$ cat src/rtl/cpu_csr_unit_pkg.sv
// rtl/cpu_csr_unit_pkg.sv - shared CSR addresses, request/op/state encodings and decode helpers
package cpu_csr_unit_pkg;

  localparam logic [11:0] CSR_MTVEC  = 12'h305;
  localparam logic [11:0] CSR_MEPC   = 12'h341;
  localparam logic [11:0] CSR_MCYCLE = 12'hB00;

  localparam logic [1:0] KIND_CSR   = 2'd0;
  localparam logic [1:0] KIND_ECALL = 2'd1;
  localparam logic [1:0] KIND_MRET  = 2'd2;
  localparam logic [1:0] KIND_RSVD  = 2'd3;

  localparam logic [2:0] OP_RW  = 3'b001;
  localparam logic [2:0] OP_RS  = 3'b010;
  localparam logic [2:0] OP_RC  = 3'b011;
  localparam logic [2:0] OP_RWI = 3'b101;
  localparam logic [2:0] OP_RSI = 3'b110;
  localparam logic [2:0] OP_RCI = 3'b111;

  localparam logic [1:0] ST_IDLE  = 2'd0;
  localparam logic [1:0] ST_READ  = 2'd1;
  localparam logic [1:0] ST_WRITE = 2'd2;
  localparam logic [1:0] ST_DONE  = 2'd3;

  typedef struct packed {
    logic [1:0]  kind;
    logic [2:0]  op;
    logic [11:0] csr;
    logic [31:0] src;
    logic        src_zero;
    logic [31:0] pc;
  } csr_req_t;

  function automatic logic csr_supported(input logic [11:0] addr);
    return (addr == CSR_MTVEC) || (addr == CSR_MEPC) || (addr == CSR_MCYCLE);
  endfunction

  function automatic logic op_defined(input logic [2:0] op);
    case (op)
      OP_RW, OP_RS, OP_RC, OP_RWI, OP_RSI, OP_RCI: return 1'b1;
      default:                                     return 1'b0;
    endcase
  endfunction

  // Plain writes always commit; set/clear with a zero source are pure reads.
  function automatic logic op_is_write(input logic [2:0] op);
    return (op == OP_RW) || (op == OP_RWI);
  endfunction

endpackage

$ cat src/rtl/cpu_csr_unit.sv
// rtl/cpu_csr_unit.sv - Zicsr / ECALL / MRET read-modify-write sequencer driving the CSR file
module cpu_csr_unit
  import cpu_csr_unit_pkg::*;
(
  input  logic        clk,
  input  logic        rst_n,
  input  logic        req_valid,
  output logic        req_ready,
  input  logic [1:0]  req_kind,
  input  logic [2:0]  req_op,
  input  logic [11:0] req_csr,
  input  logic [31:0] req_src,
  input  logic        req_src_zero,
  input  logic [31:0] req_pc,
  output logic        resp_valid,
  output logic [31:0] resp_rdata,
  output logic        resp_illegal,
  output logic        redirect_valid,
  output logic [31:0] redirect_pc,
  output logic [11:0] csr_raddr,
  input  logic [31:0] csr_rdata,
  output logic [11:0] csr_waddr,
  output logic [31:0] csr_wdata,
  output logic        csr_wenable
);

  logic [1:0]  state;
  csr_req_t    req_q;
  logic [31:0] old_q;
  logic        illegal;
  logic        needs_write;
  logic        is_trap;
  logic [31:0] alu_wdata;

  // Legality and write decisions depend only on latched request fields.
  always_comb begin
    illegal = (req_q.kind == KIND_RSVD) ||
              ((req_q.kind == KIND_CSR) &&
               (!csr_supported(req_q.csr) || !op_defined(req_q.op)));
    needs_write = (req_q.kind == KIND_ECALL) ||
                  ((req_q.kind == KIND_CSR) && !illegal &&
                   (op_is_write(req_q.op) || !req_q.src_zero));
    is_trap = (req_q.kind == KIND_ECALL) || (req_q.kind == KIND_MRET);
  end

  always_comb begin
    alu_wdata = req_q.src;
    case (req_q.op)
      OP_RW, OP_RWI: alu_wdata = req_q.src;
      OP_RS, OP_RSI: alu_wdata = old_q | req_q.src;
      OP_RC, OP_RCI: alu_wdata = old_q & ~req_q.src;
      default:       alu_wdata = req_q.src;
    endcase
  end

  always_ff @(posedge clk or negedge rst_n) begin
    if (!rst_n) begin
      state <= ST_IDLE;
      req_q <= '0;
      old_q <= '0;
    end else begin
      case (state)
        ST_IDLE: begin
          if (req_valid) begin
            req_q <= '{kind: req_kind, op: req_op, csr: req_csr, src: req_src,
                       src_zero: req_src_zero, pc: req_pc};
            state <= ST_READ;
          end
        end
        ST_READ: begin
          old_q <= csr_rdata;
          state <= needs_write ? ST_WRITE : ST_DONE;
        end
        ST_WRITE: state <= ST_DONE;
        default:  state <= ST_IDLE;
      endcase
    end
  end

  always_comb begin
    req_ready      = (state == ST_IDLE);
    csr_raddr      = 12'h000;
    csr_waddr      = 12'h000;
    csr_wdata      = 32'h0;
    csr_wenable    = 1'b0;
    resp_valid     = 1'b0;
    resp_rdata     = 32'h0;
    resp_illegal   = 1'b0;
    redirect_valid = 1'b0;
    redirect_pc    = 32'h0;
    case (state)
      ST_READ: begin
        case (req_q.kind)
          KIND_ECALL: csr_raddr = CSR_MTVEC;
          KIND_MRET:  csr_raddr = CSR_MEPC;
          default:    csr_raddr = req_q.csr;
        endcase
      end
      ST_WRITE: begin
        csr_wenable = 1'b1;
        if (req_q.kind == KIND_ECALL) begin
          csr_waddr = CSR_MEPC;
          csr_wdata = req_q.pc;
        end else begin
          csr_waddr = req_q.csr;
          csr_wdata = alu_wdata;
        end
      end
      ST_DONE: begin
        resp_valid     = 1'b1;
        resp_illegal   = illegal;
        resp_rdata     = (req_q.kind == KIND_CSR && !illegal) ? old_q : 32'h0;
        redirect_valid = is_trap;
        if (req_q.kind == KIND_ECALL)
          redirect_pc = old_q & ~32'h3;
        else if (req_q.kind == KIND_MRET)
          redirect_pc = old_q;
      end
      default: ;
    endcase
  end

endmodule
$ cat config.mk
export PLATFORM = ihp-sg13g2
export DESIGN_NAME = cpu_csr_unit
export DESIGN_NICKNAME = d
export VERILOG_FILES = /design/src/rtl/cpu_csr_unit_pkg.sv /design/src/rtl/cpu_csr_unit.sv
export SDC_FILE = /design/constraint.sdc
export NUM_CORES = 1
export LEC_CHECK = 0
export BUFFER_PORTS_ARGS = -buffer_cell sg13g2_buf_2
export CAP_MARGIN = 20
export CORE_ASPECT_RATIO = 1.4
export CORE_MARGIN = 20
export CORE_UTILIZATION = 55
export DETAILED_ROUTE_END_ITERATION = 10
export GPL_ROUTABILITY_DRIVEN = 0
export MAX_ROUTING_LAYER = Metal4
export PLACE_DENSITY = 0.88
export RECOVER_POWER = 25
export SETUP_SLACK_MARGIN = 0.02
export SYNTH_ARGS = -nofsm -noshare
export SYNTH_HDL_FRONTEND = slang
export SYNTH_SLANG_ARGS = --single-unit
export TNS_END_PERCENT = 20
$ cat constraint.sdc
create_clock -name clk -period 2.6 [get_ports clk]
set_input_delay 0.65 -clock clk [delete_from_list [all_inputs] [get_ports clk]]
set_output_delay 0.65 -clock clk [all_outputs]
set_load 0.03 [all_outputs]
$ cat ihp-sg13g2_excerpts/config.mk
# From ihp-sg13g2/config.mk (excerpt)
# The design's config.mk overrides what is set with ?=.
export DONT_USE_CELLS += \
sg13g2_lgcp_1 \
sg13g2_sighold \
sg13g2_slgcp_1 \
sg13g2_dfrbp_2
export CORE_MARGIN ?= 17.5
export PLACE_DENSITY ?= 0.65
export MIN_ROUTING_LAYER    ?= Metal2
export MAX_ROUTING_LAYER    ?= Metal5
$ cat ihp-sg13g2_excerpts/tech.lef
# From ihp-sg13g2/lef/sg13g2_tech.lef (excerpt)
LAYER Metal2
  TYPE ROUTING ;
  DIRECTION VERTICAL ;
  PITCH 0.48 ;
  WIDTH 0.20 ;
END Metal2
LAYER Metal3
  TYPE ROUTING ;
  DIRECTION HORIZONTAL ;
  PITCH 0.42 ;
  WIDTH 0.20 ;
END Metal3
LAYER Metal4
  TYPE ROUTING ;
  DIRECTION VERTICAL ;
  PITCH 0.48 ;
  WIDTH 0.20 ;
END Metal4
LAYER Metal5
  TYPE ROUTING ;
  DIRECTION HORIZONTAL ;
  PITCH 0.42 ;
  WIDTH 0.20 ;
END Metal5
# From ihp-sg13g2/lef/sg13g2_stdcell.lef (excerpt)
SITE CoreSite
  CLASS CORE ;
  SIZE 0.48 BY 3.78 ;
END CoreSite
$ cat ihp-sg13g2_excerpts/setRC.tcl
# From ihp-sg13g2/setRC.tcl (excerpt)
# Resistance in kohm and capacitance in pF, per um of wire. Final timing uses extracted values instead.
set_layer_rc -layer Metal2 -resistance 2.53519E-03 -capacitance 1.69121E-04
set_layer_rc -layer Metal3 -resistance 1.54329E-03 -capacitance 1.82832E-04
set_layer_rc -layer Metal4 -resistance 6.31424E-04 -capacitance 1.66454E-04
set_layer_rc -layer Metal5 -resistance 6.84051E-04 -capacitance 8.57431E-05
set_wire_rc -signal -resistance 2.07259E-03 -capacitance 1.73072E-04
set_wire_rc -clock -resistance 2.48603E-03 -capacitance 1.44812E-04
$ cat ihp-sg13g2_excerpts/cells.lib
/* Parts of the Liberty data used for synthesis and timing (excerpt, values as in the source).
   Cells: for some kinds of gate, the type with the most instances after synthesis of run 1. It also
   covers part of the worst setup path after synthesis of run 1. Some of that path's arcs have their
   delay table, in full. Other cells, attributes and tables are omitted. */
/* ihp-sg13g2/lib/sg13g2_stdcell_typ_1p20V_25C.lib */
library (sg13g2_stdcell_typ_1p20V_25C) {
  delay_model : table_lookup;
  capacitive_load_unit (1,pf);
  leakage_power_unit : "1pW";
  time_unit : "1ns";
  voltage_unit : "1V";
  input_threshold_pct_fall : 50;
  input_threshold_pct_rise : 50;
  nom_temperature : 25;
  nom_voltage : 1.2;
  output_threshold_pct_fall : 50;
  output_threshold_pct_rise : 50;
  slew_lower_threshold_pct_fall : 20;
  slew_lower_threshold_pct_rise : 20;
  slew_upper_threshold_pct_fall : 80;
  slew_upper_threshold_pct_rise : 80;
  operating_conditions (sg13g2_stdcell_typ_1p20V_25C) {
    process : 1;
    temperature : 25;
    voltage : 1.2;
  }
  lu_table_template (TIMING_DELAY_7x7ds1) {
    variable_1 : input_net_transition;
    variable_2 : total_output_net_capacitance;
  }
  cell (sg13g2_a21oi_1) {
    area : 9.072;
    cell_leakage_power : 114.477;
    pin (Y) {
      direction : "output";
      function : "!((A1*A2)+B1)";
    }
    pin (A1) {
      direction : "input";
      capacitance : 0.00301392;
      rise_capacitance : 0.00298592;
      fall_capacitance : 0.00304192;
    }
    pin (A2) {
      direction : "input";
      capacitance : 0.00304949;
      rise_capacitance : 0.00309582;
      fall_capacitance : 0.00300316;
    }
    pin (B1) {
      direction : "input";
      capacitance : 0.00287829;
      rise_capacitance : 0.0029488;
      fall_capacitance : 0.00280779;
    }
  }
  cell (sg13g2_buf_8) {
    area : 23.5872;
    pin (X) {
      direction : "output";
      function : "A";
      timing () {
        related_pin : "A";
        timing_sense : positive_unate;
        timing_type : combinational;
        cell_rise (TIMING_DELAY_7x7ds1) {
          index_1 ("0.0186, 0.0966, 0.174, 0.3294, 0.6408, 1.263, 2.5074");
          index_2 ("0.001, 0.1872, 0.312, 0.5184, 0.864, 1.44, 2.4");
          values ( \
            "0.0558704, 0.128711, 0.172578, 0.244419, 0.365035, 0.565099, 0.898737", \
            "0.0936785, 0.167695, 0.211413, 0.283443, 0.403843, 0.604508, 0.938082", \
            "0.118276, 0.194256, 0.23788, 0.309986, 0.430223, 0.630608, 0.964049", \
            "0.153844, 0.234287, 0.277558, 0.348997, 0.468887, 0.668695, 1.00243", \
            "0.202884, 0.292883, 0.335451, 0.406911, 0.526009, 0.725633, 1.05896", \
            "0.269509, 0.377137, 0.419155, 0.489546, 0.608051, 0.806617, 1.13888", \
            "0.359444, 0.487487, 0.536873, 0.606497, 0.725066, 0.923544, 1.25452" \
          );
        }
      }
    }
    pin (A) {
      direction : "input";
      capacitance : 0.00856578;
      rise_capacitance : 0.00870885;
      fall_capacitance : 0.00842272;
    }
  }
  cell (sg13g2_dfrbpq_1) {
    area : 48.9888;
    cell_leakage_power : 510.516;
    pin (Q) {
      direction : "output";
      function : "IQ";
      timing () {
        related_pin : "CLK";
        timing_sense : non_unate;
        timing_type : rising_edge;
        cell_rise (TIMING_DELAY_7x7ds1) {
          index_1 ("0.0186, 0.0966, 0.174, 0.3294, 0.6408, 1.263, 2.5074");
          index_2 ("0.001, 0.0234, 0.039, 0.0648, 0.108, 0.18, 0.3");
          values ( \
            "0.156312, 0.221556, 0.264872, 0.336742, 0.456284, 0.655461, 0.98727", \
            "0.193883, 0.259702, 0.303134, 0.374646, 0.494267, 0.693571, 1.02603", \
            "0.219552, 0.28525, 0.328671, 0.400172, 0.519756, 0.718981, 1.05283", \
            "0.258003, 0.323679, 0.367198, 0.438686, 0.558207, 0.75734, 1.0894", \
            "0.313349, 0.378983, 0.422406, 0.494019, 0.613563, 0.812697, 1.14462", \
            "0.389671, 0.455303, 0.498808, 0.570266, 0.689911, 0.889149, 1.22102", \
            "0.492522, 0.55849, 0.601935, 0.673454, 0.793027, 0.992345, 1.32417" \
          );
        }
      }
    }
    pin (CLK) {
      direction : "input";
      capacitance : 0.00276968;
      rise_capacitance : 0.00296935;
      fall_capacitance : 0.00253673;
    }
    pin (D) {
      direction : "input";
      capacitance : 0.00141962;
      rise_capacitance : 0.00140953;
      fall_capacitance : 0.00142972;
    }
    pin (RESET_B) {
      direction : "input";
      capacitance : 0.00508666;
      rise_capacitance : 0.00509659;
      fall_capacitance : 0.00507838;
    }
    ff (IQ,IQN) {
      clear : "RESET_B'";
      clocked_on : "CLK";
      next_state : "D";
    }
  }
  cell (sg13g2_mux2_1) {
    area : 18.144;
    cell_leakage_power : 246.339;
    pin (X) {
      direction : "output";
      function : "(!S*A0)+(S*A1)";
    }
    pin (A0) {
      direction : "input";
      capacitance : 0.00278055;
      rise_capacitance : 0.00282301;
      fall_capacitance : 0.00273808;
    }
    pin (A1) {
      direction : "input";
      capacitance : 0.00288461;
      rise_capacitance : 0.0029269;
      fall_capacitance : 0.00284232;
    }
    pin (S) {
      direction : "input";
      capacitance : 0.00505031;
      rise_capacitance : 0.00509659;
      fall_capacitance : 0.00500403;
    }
  }
  cell (sg13g2_nor4_2) {
    area : 21.7728;
    pin (Y) {
      direction : "output";
      function : "!(A+B+C+D)";
      timing () {
        related_pin : "A";
        timing_sense : negative_unate;
        timing_type : combinational;
        cell_rise (TIMING_DELAY_7x7ds1) {
          index_1 ("0.0186, 0.0966, 0.174, 0.3294, 0.6408, 1.263, 2.5074");
          index_2 ("0.001, 0.0468, 0.078, 0.1296, 0.216, 0.36, 0.6");
          values ( \
            "0.111204, 0.386114, 0.570494, 0.875226, 1.38517, 2.23498, 3.65122", \
            "0.13666, 0.41212, 0.597162, 0.9026, 1.41326, 2.26325, 3.67965", \
            "0.153314, 0.431654, 0.616906, 0.92241, 1.43355, 2.28362, 3.69974", \
            "0.175937, 0.465974, 0.651832, 0.95763, 1.47227, 2.31937, 3.73643", \
            "0.202236, 0.523651, 0.715443, 1.02435, 1.53574, 2.3867, 3.80406", \
            "0.226634, 0.61119, 0.819002, 1.14323, 1.66535, 2.51877, 3.93516", \
            "0.251214, 0.738489, 0.981652, 1.3404, 1.89618, 2.77534, 4.20275" \
          );
        }
      }
    }
    pin (A) {
      direction : "input";
      capacitance : 0.00575888;
      rise_capacitance : 0.00569235;
      fall_capacitance : 0.0058254;
    }
    pin (B) {
      direction : "input";
      capacitance : 0.00571716;
      rise_capacitance : 0.00569981;
      fall_capacitance : 0.0057345;
    }
    pin (C) {
      direction : "input";
      capacitance : 0.00567206;
      rise_capacitance : 0.00570015;
      fall_capacitance : 0.00564397;
    }
    pin (D) {
      direction : "input";
      capacitance : 0.00553397;
      rise_capacitance : 0.00571868;
      fall_capacitance : 0.00534926;
    }
  }
}
### The excerpt's cells in the synthesized netlist of run 1

Cells by type
* dfrbpq_1: count 115, area of all instances 5633.7 um^2
* mux2_1: count 114, area of all instances 2068.4 um^2
* a21oi_1: count 105, area of all instances 952.6 um^2
* buf_8: count 4, area of all instances 94.3 um^2
* nor4_2: count 1, area of all instances 21.8 um^2
* other types (16): count 225, area of all instances 1838.0 um^2
* all cells: count 564, area of all instances 10608.8 um^2

### Slew, load and delay along the worst setup path after synthesis of run 1

No wires, ideal clock.

* path type: register to output
* clock arrival at the launching flip-flop: 0.0000 ns

Arc by arc
* dfrbpq_1: timing arc CLK -> Q, edges rise -> rise, input slew 0.0000 ns, load 0.0087 pF, arc delay 0.1698 ns
* buf_8: timing arc A -> X, edges rise -> rise, input slew 0.0467 ns, load 0.0237 pF, arc delay 0.0784 ns
* nor2_1: timing arc A -> Y, edges rise -> fall, input slew 0.0266 ns, load 0.0024 pF, arc delay 0.0312 ns
* or4_1: timing arc C -> X, edges fall -> fall, input slew 0.0231 ns, load 0.0119 pF, arc delay 0.2099 ns
* nor4_2: timing arc A -> Y, edges fall -> rise, input slew 0.0705 ns, load 0.0313 pF, arc delay 0.3103 ns
* buf_8: timing arc A -> X, edges rise -> rise, input slew 0.3237 ns, load 0.0259 pF, arc delay 0.1633 ns
* and2_1: timing arc B -> X, edges rise -> rise, input slew 0.0403 ns, load 0.0300 pF, arc delay 0.1670 ns

* arrival: 1.1298 ns
* required time: 1.9500 ns
* slack: 0.8202 ns

==> impl_metrics.csv, run 1 <==
group,metric,value,unit
power,p_per_area,667,mW/mm^2
critical_path,criticalPathCategory,"reg2out",
routing,wl_per_cell,31.8,um
hold_path,hold_depth,1,
clocking,path_clk_slew,20,ps
global_routing,grt_max_degree,17,
power,sw_frac_of_total,29.6,%
global_routing,first_global_vias,5393,
critical_path,path_cells,"buf_1 -> buf_1 -> buf_1 -> a21oi_1 -> a21oi_1 -> nand2_1 -> a21oi_1 -> buf_2",
routing,wl_metal2,15700,um
routing,drtAntennaViolNets,0,
placement,place_area,0.0129,sq mm
finish,final_cells,896,
timing,setup_slack,129,ps
timing,worst_pin_slew,314,ps
finish,fin_nets,1002,
timing,rsz0062_at_grt,"no",
run_status,violations,"max-fanout violations",
timing,drv_fanout,1,
timing,fin_crit,2470,ps
yosys,syn_area_per_cell,18.8,sq um
power,power_frac_clock,26.1,%
yosys,syn_inst,564,
timing,slew_viol_final,0,
die,nWellTaps,0,
run_status,status,"finished, violations left",
clocking,cts_hold_buf,0,
yosys,netlist_area,0.0106,sq mm
finish,fin_area,0.0145,sq mm
timing,final.setup_skew,4.96,ps
die,die_w,157,um
placement,io_buffer_count,240,
die,core_area,0.0186,sq mm
hold_path,min_to,"req_q[26]$_DFFE_PN0P_",
critical_path,rrSetupSlack,1050,ps
critical_path,cp.arrival,1820,ps
flow_run,maxCapViolations,0,
yosys,syn_nets,681,
clocking,cts-root-buf,"buf_8",
routing,first_iter_violations,350,
critical_path,worst-path-buf-inv,4,
critical_path,endpoint_kind,"primary output",
clocking,cts_buffer_depth,3,
hold_path,hp-start,"req_q[26]$_DFFE_PN0P_",
clocking,cts.sinks,115,
critical_path,r2r-start,"state[1]$_DFFE_PN0P_",
critical_path,worstRegToRegCells,6,
power,p_int,6.81,mW
finish,syn_to_final_growth,36.8,%
yosys,ys_ff_latch,115,
routing,drt-total-wl,28500,um
die,die_area,0.0322,sq mm
routing,via_count,5381,
power,comb_power_share,31.2,%
yosys,synth_cell_type_count,21,
yosys,yosysWarnings,1,
global_routing,grt_use_total,16.2,%
power,ir_drop,14.7,mV
die,num_rows,42,
die,io_pins,242,
die,die_h,204,um
critical_path,critPathLaunchType,"flip-flop",
placement,place_worst_setup_slack,387,ps
routing,viasPerCell,6.01,
timing,slew_headroom,87.5,%
placement,placedCellCount,831,
critical_path,critPathSlowestCell,"dfrbpq_1",
finish,drive_gt1_share,32.8,%
clocking,cts_made_buffers,49,
power,power.total,9.68,mW
routing,first_pass_iters,4,
clocking,cts.htree.levels,5,
routing,drc,0,
routing,dr_wl_metal4,1200,um
timing,hold_viol,0,
critical_path,r2r-end,"old_q[13]$_DFFE_PN0P_",
die,initial_core_util,57.1,%
critical_path,crit_path_max_fanout,8,
clocking,cts_tree,"built",
global_routing,grt_pass1_wl,41700,um
clocking,clkLatencyLatePin,360,ps
timing,fmax,405,MHz
critical_path,worstPathRequired,1950,ps
timing,fin_setup_tns,0,ps
routing,wl_metal3,11600,um
timing,setup_viol,0,
critical_path,cpPeakStageDelay,260,ps
yosys,seq_area_frac_synth,53.1,%
hold_path,min-delay-path-class,"reg2reg",
finish,antenna_cells,0,
power,p_switching,2.87,mW
placement,hpwl,22300,um
power,power_frac_seq,42.7,%
power,cellLeakagePower,391,nW
critical_path,cp_top_family,"buffers and inverters",
global_routing,overflow,0,
global_routing,antenna_found_initial,0,
timing,fin_crit_sh,95.0,%
cell type report:
type | instances | area [sq um]
inverters | 7 | 38.1
flip-flops and latches | 115 | 5630
clock buffers | 49 | 1500
clock inverters | 13 | 70.8
multi-input cells | 400 | 4550
repair buffers | 312 | 2720
fillers | 746 | 4080
state kept, by name, summed over array words and instances (netlist names):
register / cells
old_q: 32
req_q: 81
state: 2
power by group through the flow:
stage / registers (mW) / logic, mW / clock network [mW]
5_1_grt: 4.22 / 3.25 / 2.64
3_5_place_dp: 4.13 / 2.96 / 0
2_1_floorplan: 3.94 / 2.14 / 0
6_report: 4.13 / 3.01 / 2.53
3_3_place_gp: 4.08 / 2.86 / 0
4_1_cts: 4.14 / 3.01 / 2.54
stage by stage:
step	hold slack (ps)	utilization [%]
floorplan	299	-
global placement	309	69.4
detailed placement	311	69.4
CTS	320	78.1
global route	328	78.0
finish	316	78.0
cells by family (layout without fill, tap and decap cells):
group / count (synthesis) / in the layout / share of synthesized area, %
compound gates: 108 / 108 / 9.27
buf+inv: 49 / 381 / 4.02
flops: 115 / 115 / 53.1
mux: 114 / 114 / 19.5
simple gates: 178 / 178 / 14.1
worst max-delay path by stage:
stage	to	startpoint	cells after the start	slack [ps]
after floorplan	resp_rdata[10]	req_q[78]$_DFFE_PN0P_	6	820
after global placement	resp_rdata[23]	req_q[78]$_DFFE_PN0P_	7	430
after detailed placement	resp_rdata[26]	req_q[78]$_DFFE_PN0P_	7	390
after CTS	redirect_pc[25]	req_q[80]$_DFFE_PN0P_	6	30
after global routing	csr_wdata[23]	req_q[78]$_DFFE_PN0P_	8	30
final	csr_wdata[25]	req_q[78]$_DFFE_PN0P_	8	130
timing repair:
item                       in CTS  in global routing
resized for setup               0                  1
setup buffers                   3                  0
pin swaps                       1                  0
setup endpoints to repair       6                 27
Yosys cell counts:
cell | count | area, sq um
buf_2 | 10 | 90.7
nor2b_1 | 1 | 9.07
a21oi_1 | 105 | 953
nand2_1 | 71 | 515
mux2_1 | 114 | 2070
dfrbpq_1 | 115 | 5630
nor2_1 | 10 | 72.6
nor4_1 | 1 | 10.9
nor3_2 | 1 | 16.3
buf_8 | 4 | 94.3
nor3_1 | 1 | 9.07
a21o_1 | 1 | 12.7
nand4_1 | 1 | 10.9
o21ai_1 | 2 | 18.1
nor4_2 | 1 | 21.8
and2_1 | 83 | 753
inv_1 | 7 | 38.1
or2_1 | 1 | 9.07
nand2b_1 | 6 | 54.4
buf_1 | 28 | 203
or4_1 | 1 | 14.5
cells in the final DEF, fill, tap and decap left out:
cell / count
buf_2: 242
dfrbpq_1: 115
mux2_1: 114
a21oi_1: 105
and2_1: 83
nand2_1: 71
buf_1: 69
buf_8: 34
inv_1: 20
buf_16: 16
nor2_1: 9
nand2b_1: 6
nor3_1: 2
o21ai_1: 2
or4_1: 1
nand4_1: 1
or2_1: 1
nor4_2: 1
nor2_2: 1
nor2b_1: 1
a21o_1: 1
nor4_1: 1
metal layers:
layer / track usage, % / part of all wire, % / vias up
Metal5: - / 0 / -
Metal4: 0.376 / 4.2 / 0
Metal3: 16.4 / 41 / 182
Metal2: 31.9 / 55 / 2533
Metal1: - / - / 2666
(Power assumes the default switching activity.)
==> run 2, diff against run 1 <==
--- a/config.mk
+++ b/config.mk
@@ -8,12 +8,10 @@
 export BUFFER_PORTS_ARGS = -buffer_cell sg13g2_buf_2
 export CAP_MARGIN = 20
 export CORE_ASPECT_RATIO = 1.4
-export CORE_MARGIN = 20
-export CORE_UTILIZATION = 55
+export CORE_UTILIZATION = 35
 export DETAILED_ROUTE_END_ITERATION = 10
 export GPL_ROUTABILITY_DRIVEN = 0
 export MAX_ROUTING_LAYER = Metal4
-export PLACE_DENSITY = 0.88
 export RECOVER_POWER = 25
 export SETUP_SLACK_MARGIN = 0.02
 export SYNTH_ARGS = -nofsm -noshare
==> run 2 against run 1 <==
  * The run still ends with max-fanout violations unresolved
  * Design area up 0.14%
  * Global-route usage down 4.7 points
  * Worst setup slack better by 83 ps
  * Largest power group unchanged
==> impl_metrics.csv, run 2 (synthesis gave the netlist of run 1 again) <==
group,metric,value,unit
critical_path,path_cells,"nand2b_1 -> and2_1 -> nor2_2 -> buf_2 -> buf_1 -> and2_1 -> buf_2",
timing,fin_setup_tns,0,ps
finish,fin_area,0.0145,sq mm
critical_path,critPathSlowestCell,"nor2_2",
critical_path,criticalPathCategory,"reg2out",
global_routing,overflow,0,
critical_path,cp_top_family,"simple AND/OR/NAND/NOR gates",
finish,top_regs,"req_q: 81 flops, old_q: 32 flops, state: 2 flops",
timing,drv_fanout,1,
critical_path,cpPeakStageDelay,260,ps
global_routing,grt_max_degree,17,
clocking,cts_made_buffers,49,
clocking,cts-root-buf,"buf_8",
timing,setup_slack,213,ps
global_routing,grt_pass1_wl,40400,um
finish,regMostFlops,"req_q",
routing,first_iter_violations,231,
clocking,cts_buffer_depth,3,
clocking,cts_tree,"built",
timing,slew_viol_final,0,
critical_path,crit_path_max_fanout,6,
die,num_rows,54,
run_status,violations,"max-fanout violations",
power,cellLeakagePower,1070,nW
timing,fin_crit_sh,91.8,%
finish,final_util,48.5,%
critical_path,cp_num_cells,7,
routing,wl_metal2,14500,um
clocking,cts.htree.levels,5,
finish,largest_reg_flops,81,
finish,drive_gt1_share,32.7,%
die,die_w,182,um
critical_path,critPathLaunchType,"flip-flop",
timing,worst_pin_slew,308,ps
clocking,clkLatencyLatePin,360,ps
die,die_h,241,um
critical_path,endpoint_kind,"primary output",
global_routing,first_global_vias,5357,
timing,rsz0062_at_grt,"no",
routing,drc,0,
placement,io_buffer_count,240,
timing,fmax,419,MHz
clocking,path_clk_slew,30,ps
critical_path,worstRegToRegCells,6,
die,core_area,0.0300,sq mm
finish,fill_cells,1775,
timing,final.setup_skew,5.06,ps
power,power.total,9.63,mW
hold_path,hp-start,"req_q[4]$_DFFE_PN0P_",
placement,place_worst_setup_slack,311,ps
timing,fin_crit,2390,ps
routing,viasPerCell,5.55,
critical_path,cp.arrival,1740,ps
routing,wl_per_cell,30.5,um
hold_path,min_to,"req_q[4]$_DFFE_PN0P_",
finish,final_common_cell,"buf_2",
critical_path,rrSetupSlack,1190,ps
placement,hpwl,21900,um
finish,antenna_cells,0,
die,initial_core_util,35.4,%
timing,slew_headroom,87.7,%
finish,final_cell_mix,"242 x buf_2, 115 x dfrbpq_1, 114 x mux2_1",
run_status,status,"finished, violations left",
routing,routed.top_layer,"Metal4",
critical_path,worstPathRequired,1950,ps
die,nWellTaps,0,
global_routing,grt_use_total,11.6,%
routing,drt-total-wl,27500,um
placement,place_area,0.0130,sq mm
routing,dr_wl_metal4,606,um
finish,fin_nets,1006,
timing,setup_viol,0,
clocking,cts.sinks,115,
critical_path,r2r-end,"req_q[37]$_DFFE_PN0P_",
critical_path,worst-path-buf-inv,3,
global_routing,antenna_found_initial,0,
hold_path,hold_depth,1,
die,die_area,0.0439,sq mm
timing,hold_viol,0,
routing,wl_metal3,12300,um
routing,first_pass_iters,4,
routing,via_count,4998,
power,p_per_area,662,mW/mm^2
flow_run,maxCapViolations,0,
critical_path,r2r-start,"state[1]$_DFFE_PN0P_",
finish,syn_to_final_growth,37.0,%
die,io_pins,242,
routing,drtAntennaViolNets,0,
power,ir_drop,4.65,mV
hold_path,min-delay-path-class,"reg2reg",
## run 2: where the power goes
part           switching (mW)  internal (mW)  total [mW]
Clock                   0.739           1.83        2.57
Combinational            1.60           1.35        2.95
Sequential              0.462           3.64        4.10
## run 2: repair_timing
item                       4_1_cts  5_1_grt
resized for setup                1        0
hold buffers                     0        0
setup endpoints to repair       14        0
setup buffers                    0        0
## run 2: worst max path at each step
stage | slack [ps] | end | start
after floorplan | 820 | resp_rdata[10] | req_q[78]$_DFFE_PN0P_
after global placement | 350 | redirect_pc[22] | req_q[80]$_DFFE_PN0P_
after detailed placement | 310 | redirect_pc[22] | req_q[80]$_DFFE_PN0P_
after CTS | 180 | redirect_pc[22] | req_q[80]$_DFFE_PN0P_
after global routing | 40 | resp_rdata[20] | req_q[75]$_DFFE_PN0P_
final | 210 | redirect_pc[22] | req_q[80]$_DFFE_PN0P_
## run 2: final cells by class
cell class	count	area, sq um	area share (%)
sequential	115	5630	38.8
multi-input combinational	400	4550	31.3
inverter	7	38.1	0.262
clock inverter	13	70.8	0.487
clock buffer	49	1500	10.4
timing repair buffer	316	2730	18.8
## run 2: routing by layer
layer | track usage (%) | vias to the layer above
Metal1 | - | 2677
Metal2 | 21.1 | 2255
Metal3 | 13.2 | 66
Metal4 | 0 | 0
Metal5 | - | -
## run 2: through the flow
| stage | hold WS [ps] | instances |
|---|---|---|
| global route | 322 | 900 |
| finish | 316 | 900 |
| global placement | 310 | 838 |
| detailed placement | 310 | 838 |
| floorplan | 299 | 564 |
| CTS | 317 | 900 |
## run 2: worst reg2reg max path, stage by stage, from the launching register on
cell,delay [ps]
dfrbpq_1,230
nor2_1,70
nand2_1,100
buf_1,190
buf_1,230
buf_1,260
mux2_1,210
==> run 3, diff against run 2 <==
==> constraint.sdc (replaced) <==
create_clock -name clk -period 2.4 [get_ports clk]
set_input_delay 0.6 -clock clk [delete_from_list [all_inputs] [get_ports clk]]
set_output_delay 0.6 -clock clk [all_outputs]
set_load 0.03 [all_outputs]
==> run 3 against run 2 <==
  * The run still ends with max-fanout violations unresolved
  * Sequential power up 8.8%
  * Power up 8.5%
  * Sequential share of layout area shrank 0.14 points
  * Clock skew rose by 8.7 ps
  * Register-to-register slack got worse by 200 ps
  * Count of clock-buffer cells in the layout is the same
==> impl_metrics.csv, run 3 (synthesis gave the netlist of run 1 again) <==
group,metric,value,unit
finish,drive_gt1_share,34.1,%
global_routing,busiest_layer,"Metal2",
critical_path,setup.worst_path.end,"redirect_pc[16]",
critical_path,crit_start,"req_q[80]$_DFFE_PN0P_",
placement,hpwl,22000,um
timing,fmax,445,MHz
power,ir_drop,16.8,mV
die,die_h,241,um
clocking,cts_buffer_depth,3,
finish,fin_nets,1007,
timing,slew_viol_final,0,
clocking,cts_setup_buffers,0,
global_routing,grtUsagemetal2,21.0,%
routing,drt-total-wl,27200,um
routing,drtAntennaViolNets,0,
die,num_rows,54,
routing,via_count,4963,
run_status,violations,"max-fanout violations",
timing,worst_pin_slew,362,ps
clocking,cts-root-buf,"buf_8",
clocking,cts.htree.levels,5,
critical_path,endpoint_kind,"primary output",
critical_path,worstPathRequired,1800,ps
critical_path,r2r-start,"state[1]$_DFFE_PN0P_",
timing,setup_viol,0,
routing,viasPerCell,5.51,
timing,hold_viol,0,
critical_path,crit_path_max_fanout,8,
global_routing,grt_use_metal3,13.3,%
critical_path,worstRegToRegCells,5,
timing,setup_slack,151,ps
die,initial_core_util,35.4,%
finish,regMostFlops,"req_q",
global_routing,grt_pass1_wl,40600,um
critical_path,rrSetupSlack,990,ps
hold_path,hold_depth,1,
routing,wl_per_cell,30.2,um
finish,syn_to_final_growth,37.5,%
timing,fin_crit_sh,93.7,%
clocking,cts_resized,1,
die,io_pins,242,
die,nWellTaps,0,
flow_run,maxCapViolations,0,
global_routing,overflow,0,
power,p_per_area,716,mW/mm^2
timing,slew_headroom,85.5,%
clocking,cts_made_buffers,49,
clocking,cts_tree,"built",
finish,largest_reg_flops,81,
clocking,cts_hold_buf,0,
global_routing,antenna_found_initial,0,
clocking,path_clk_slew,20,ps
placement,place_worst_setup_slack,345,ps
global_routing,grt_use_total,11.6,%
critical_path,cp.arrival,1650,ps
die,die_area,0.0439,sq mm
clocking,cts.sinks,115,
finish,final_cell_mix,"250 x buf_2, 114 x mux2_1, 114 x dfrbpq_1",
placement,io_buffer_count,240,
clocking,clkLatencyLatePin,370,ps
die,die_w,182,um
critical_path,critPathLaunchType,"flip-flop",
critical_path,criticalPathCategory,"reg2out",
timing,fin_setup_tns,0,ps
power,cellLeakagePower,1070,nW
timing,drv_fanout,1,
routing,first_pass_iters,5,
finish,final_common_cell,"buf_2",
timing,final.setup_skew,13.7,ps
finish,antenna_cells,0,
routing,drc,0,
finish,top_regs,"req_q: 81 flops, old_q: 32 flops, state: 2 flops",
global_routing,grt_max_degree,17,
critical_path,r2r-end,"old_q[17]$_DFFE_PN0P_",
hold_path,hp-start,"req_q[21]$_DFFE_PN0P_",
routing,first_iter_violations,253,
global_routing,first_global_vias,5434,
die,core_area,0.0300,sq mm
timing,rsz0062_at_grt,"no",
global_routing,use_metal4,0,%
hold_path,min-delay-path-class,"reg2reg",
timing,fin_crit,2250,ps
run_status,status,"finished, violations left",
-- run 3: cell types whose count changed in the layout (fill, tap and decap cells not counted), sizes merged --
| cell | change |
|---|---|
| buf | +1 |
-- run 3: routing by layer --
layer   wire, um  vias up
Metal1         -     2670
Metal2     14700     2242
Metal3     12200       51
Metal4       307        0
Metal5         0        -
-- run 3: critical path, cell delays in order, from the launching register on --
cell and delay (ps):
dfrbpq_1 220, nand2b_1 180, and2_1 180, nor2_1 80, buf_2 190, buf_1 190, and2_1 120, buf_2 110
-- run 3: area by class of cell --
type / instances / area (sq um)
inverters: 7 / 38.1
clock inverters: 13 / 70.8
multi-input cells: 400 / 4560
fillers: 1750 / 15400
clock buffers: 49 / 1500
repair buffers: 317 / 2790
flip-flops and latches: 115 / 5640
-- run 3: metrics by stage --
| step | utilization, % | hold WS [ps] | std cells | instance area, sq um | power (mW) |
|---|---|---|---|---|---|
| after CTS | 48.6 | 317 | 901 | 14600 | 10.5 |
| after global routing | 48.7 | 326 | 901 | 14600 | 11.0 |
| after global placement | 43.3 | 309 | 839 | 13000 | 7.68 |
| after detailed placement | 43.3 | 310 | 839 | 13000 | 7.72 |
| after floorplan | - | 299 | 564 | 10600 | 6.59 |
| final | 48.7 | 314 | 901 | 14600 | 10.4 |
-- run 3: worst min path at each step --
stage / endpoint / slack (ps)
after global routing: req_q[17]$_DFFE_PN0P_ / 330
after CTS: req_q[23]$_DFFE_PN0P_ / 320
after detailed placement: req_q[0]$_DFFE_PN0P_ / 310
final: req_q[21]$_DFFE_PN0P_ / 310
after global placement: req_q[18]$_DFFE_PN0P_ / 310
after floorplan: req_q[32]$_DFFE_PN0P_ / 300
-- run 3: power by group --
part | internal (mW) | total, mW | switching (mW)
logic | 1.49 | 3.23 | 1.74
registers | 3.94 | 4.46 | 0.515
clock network | 1.99 | 2.76 | 0.770
total | 7.42 | 10.4 | 3.03
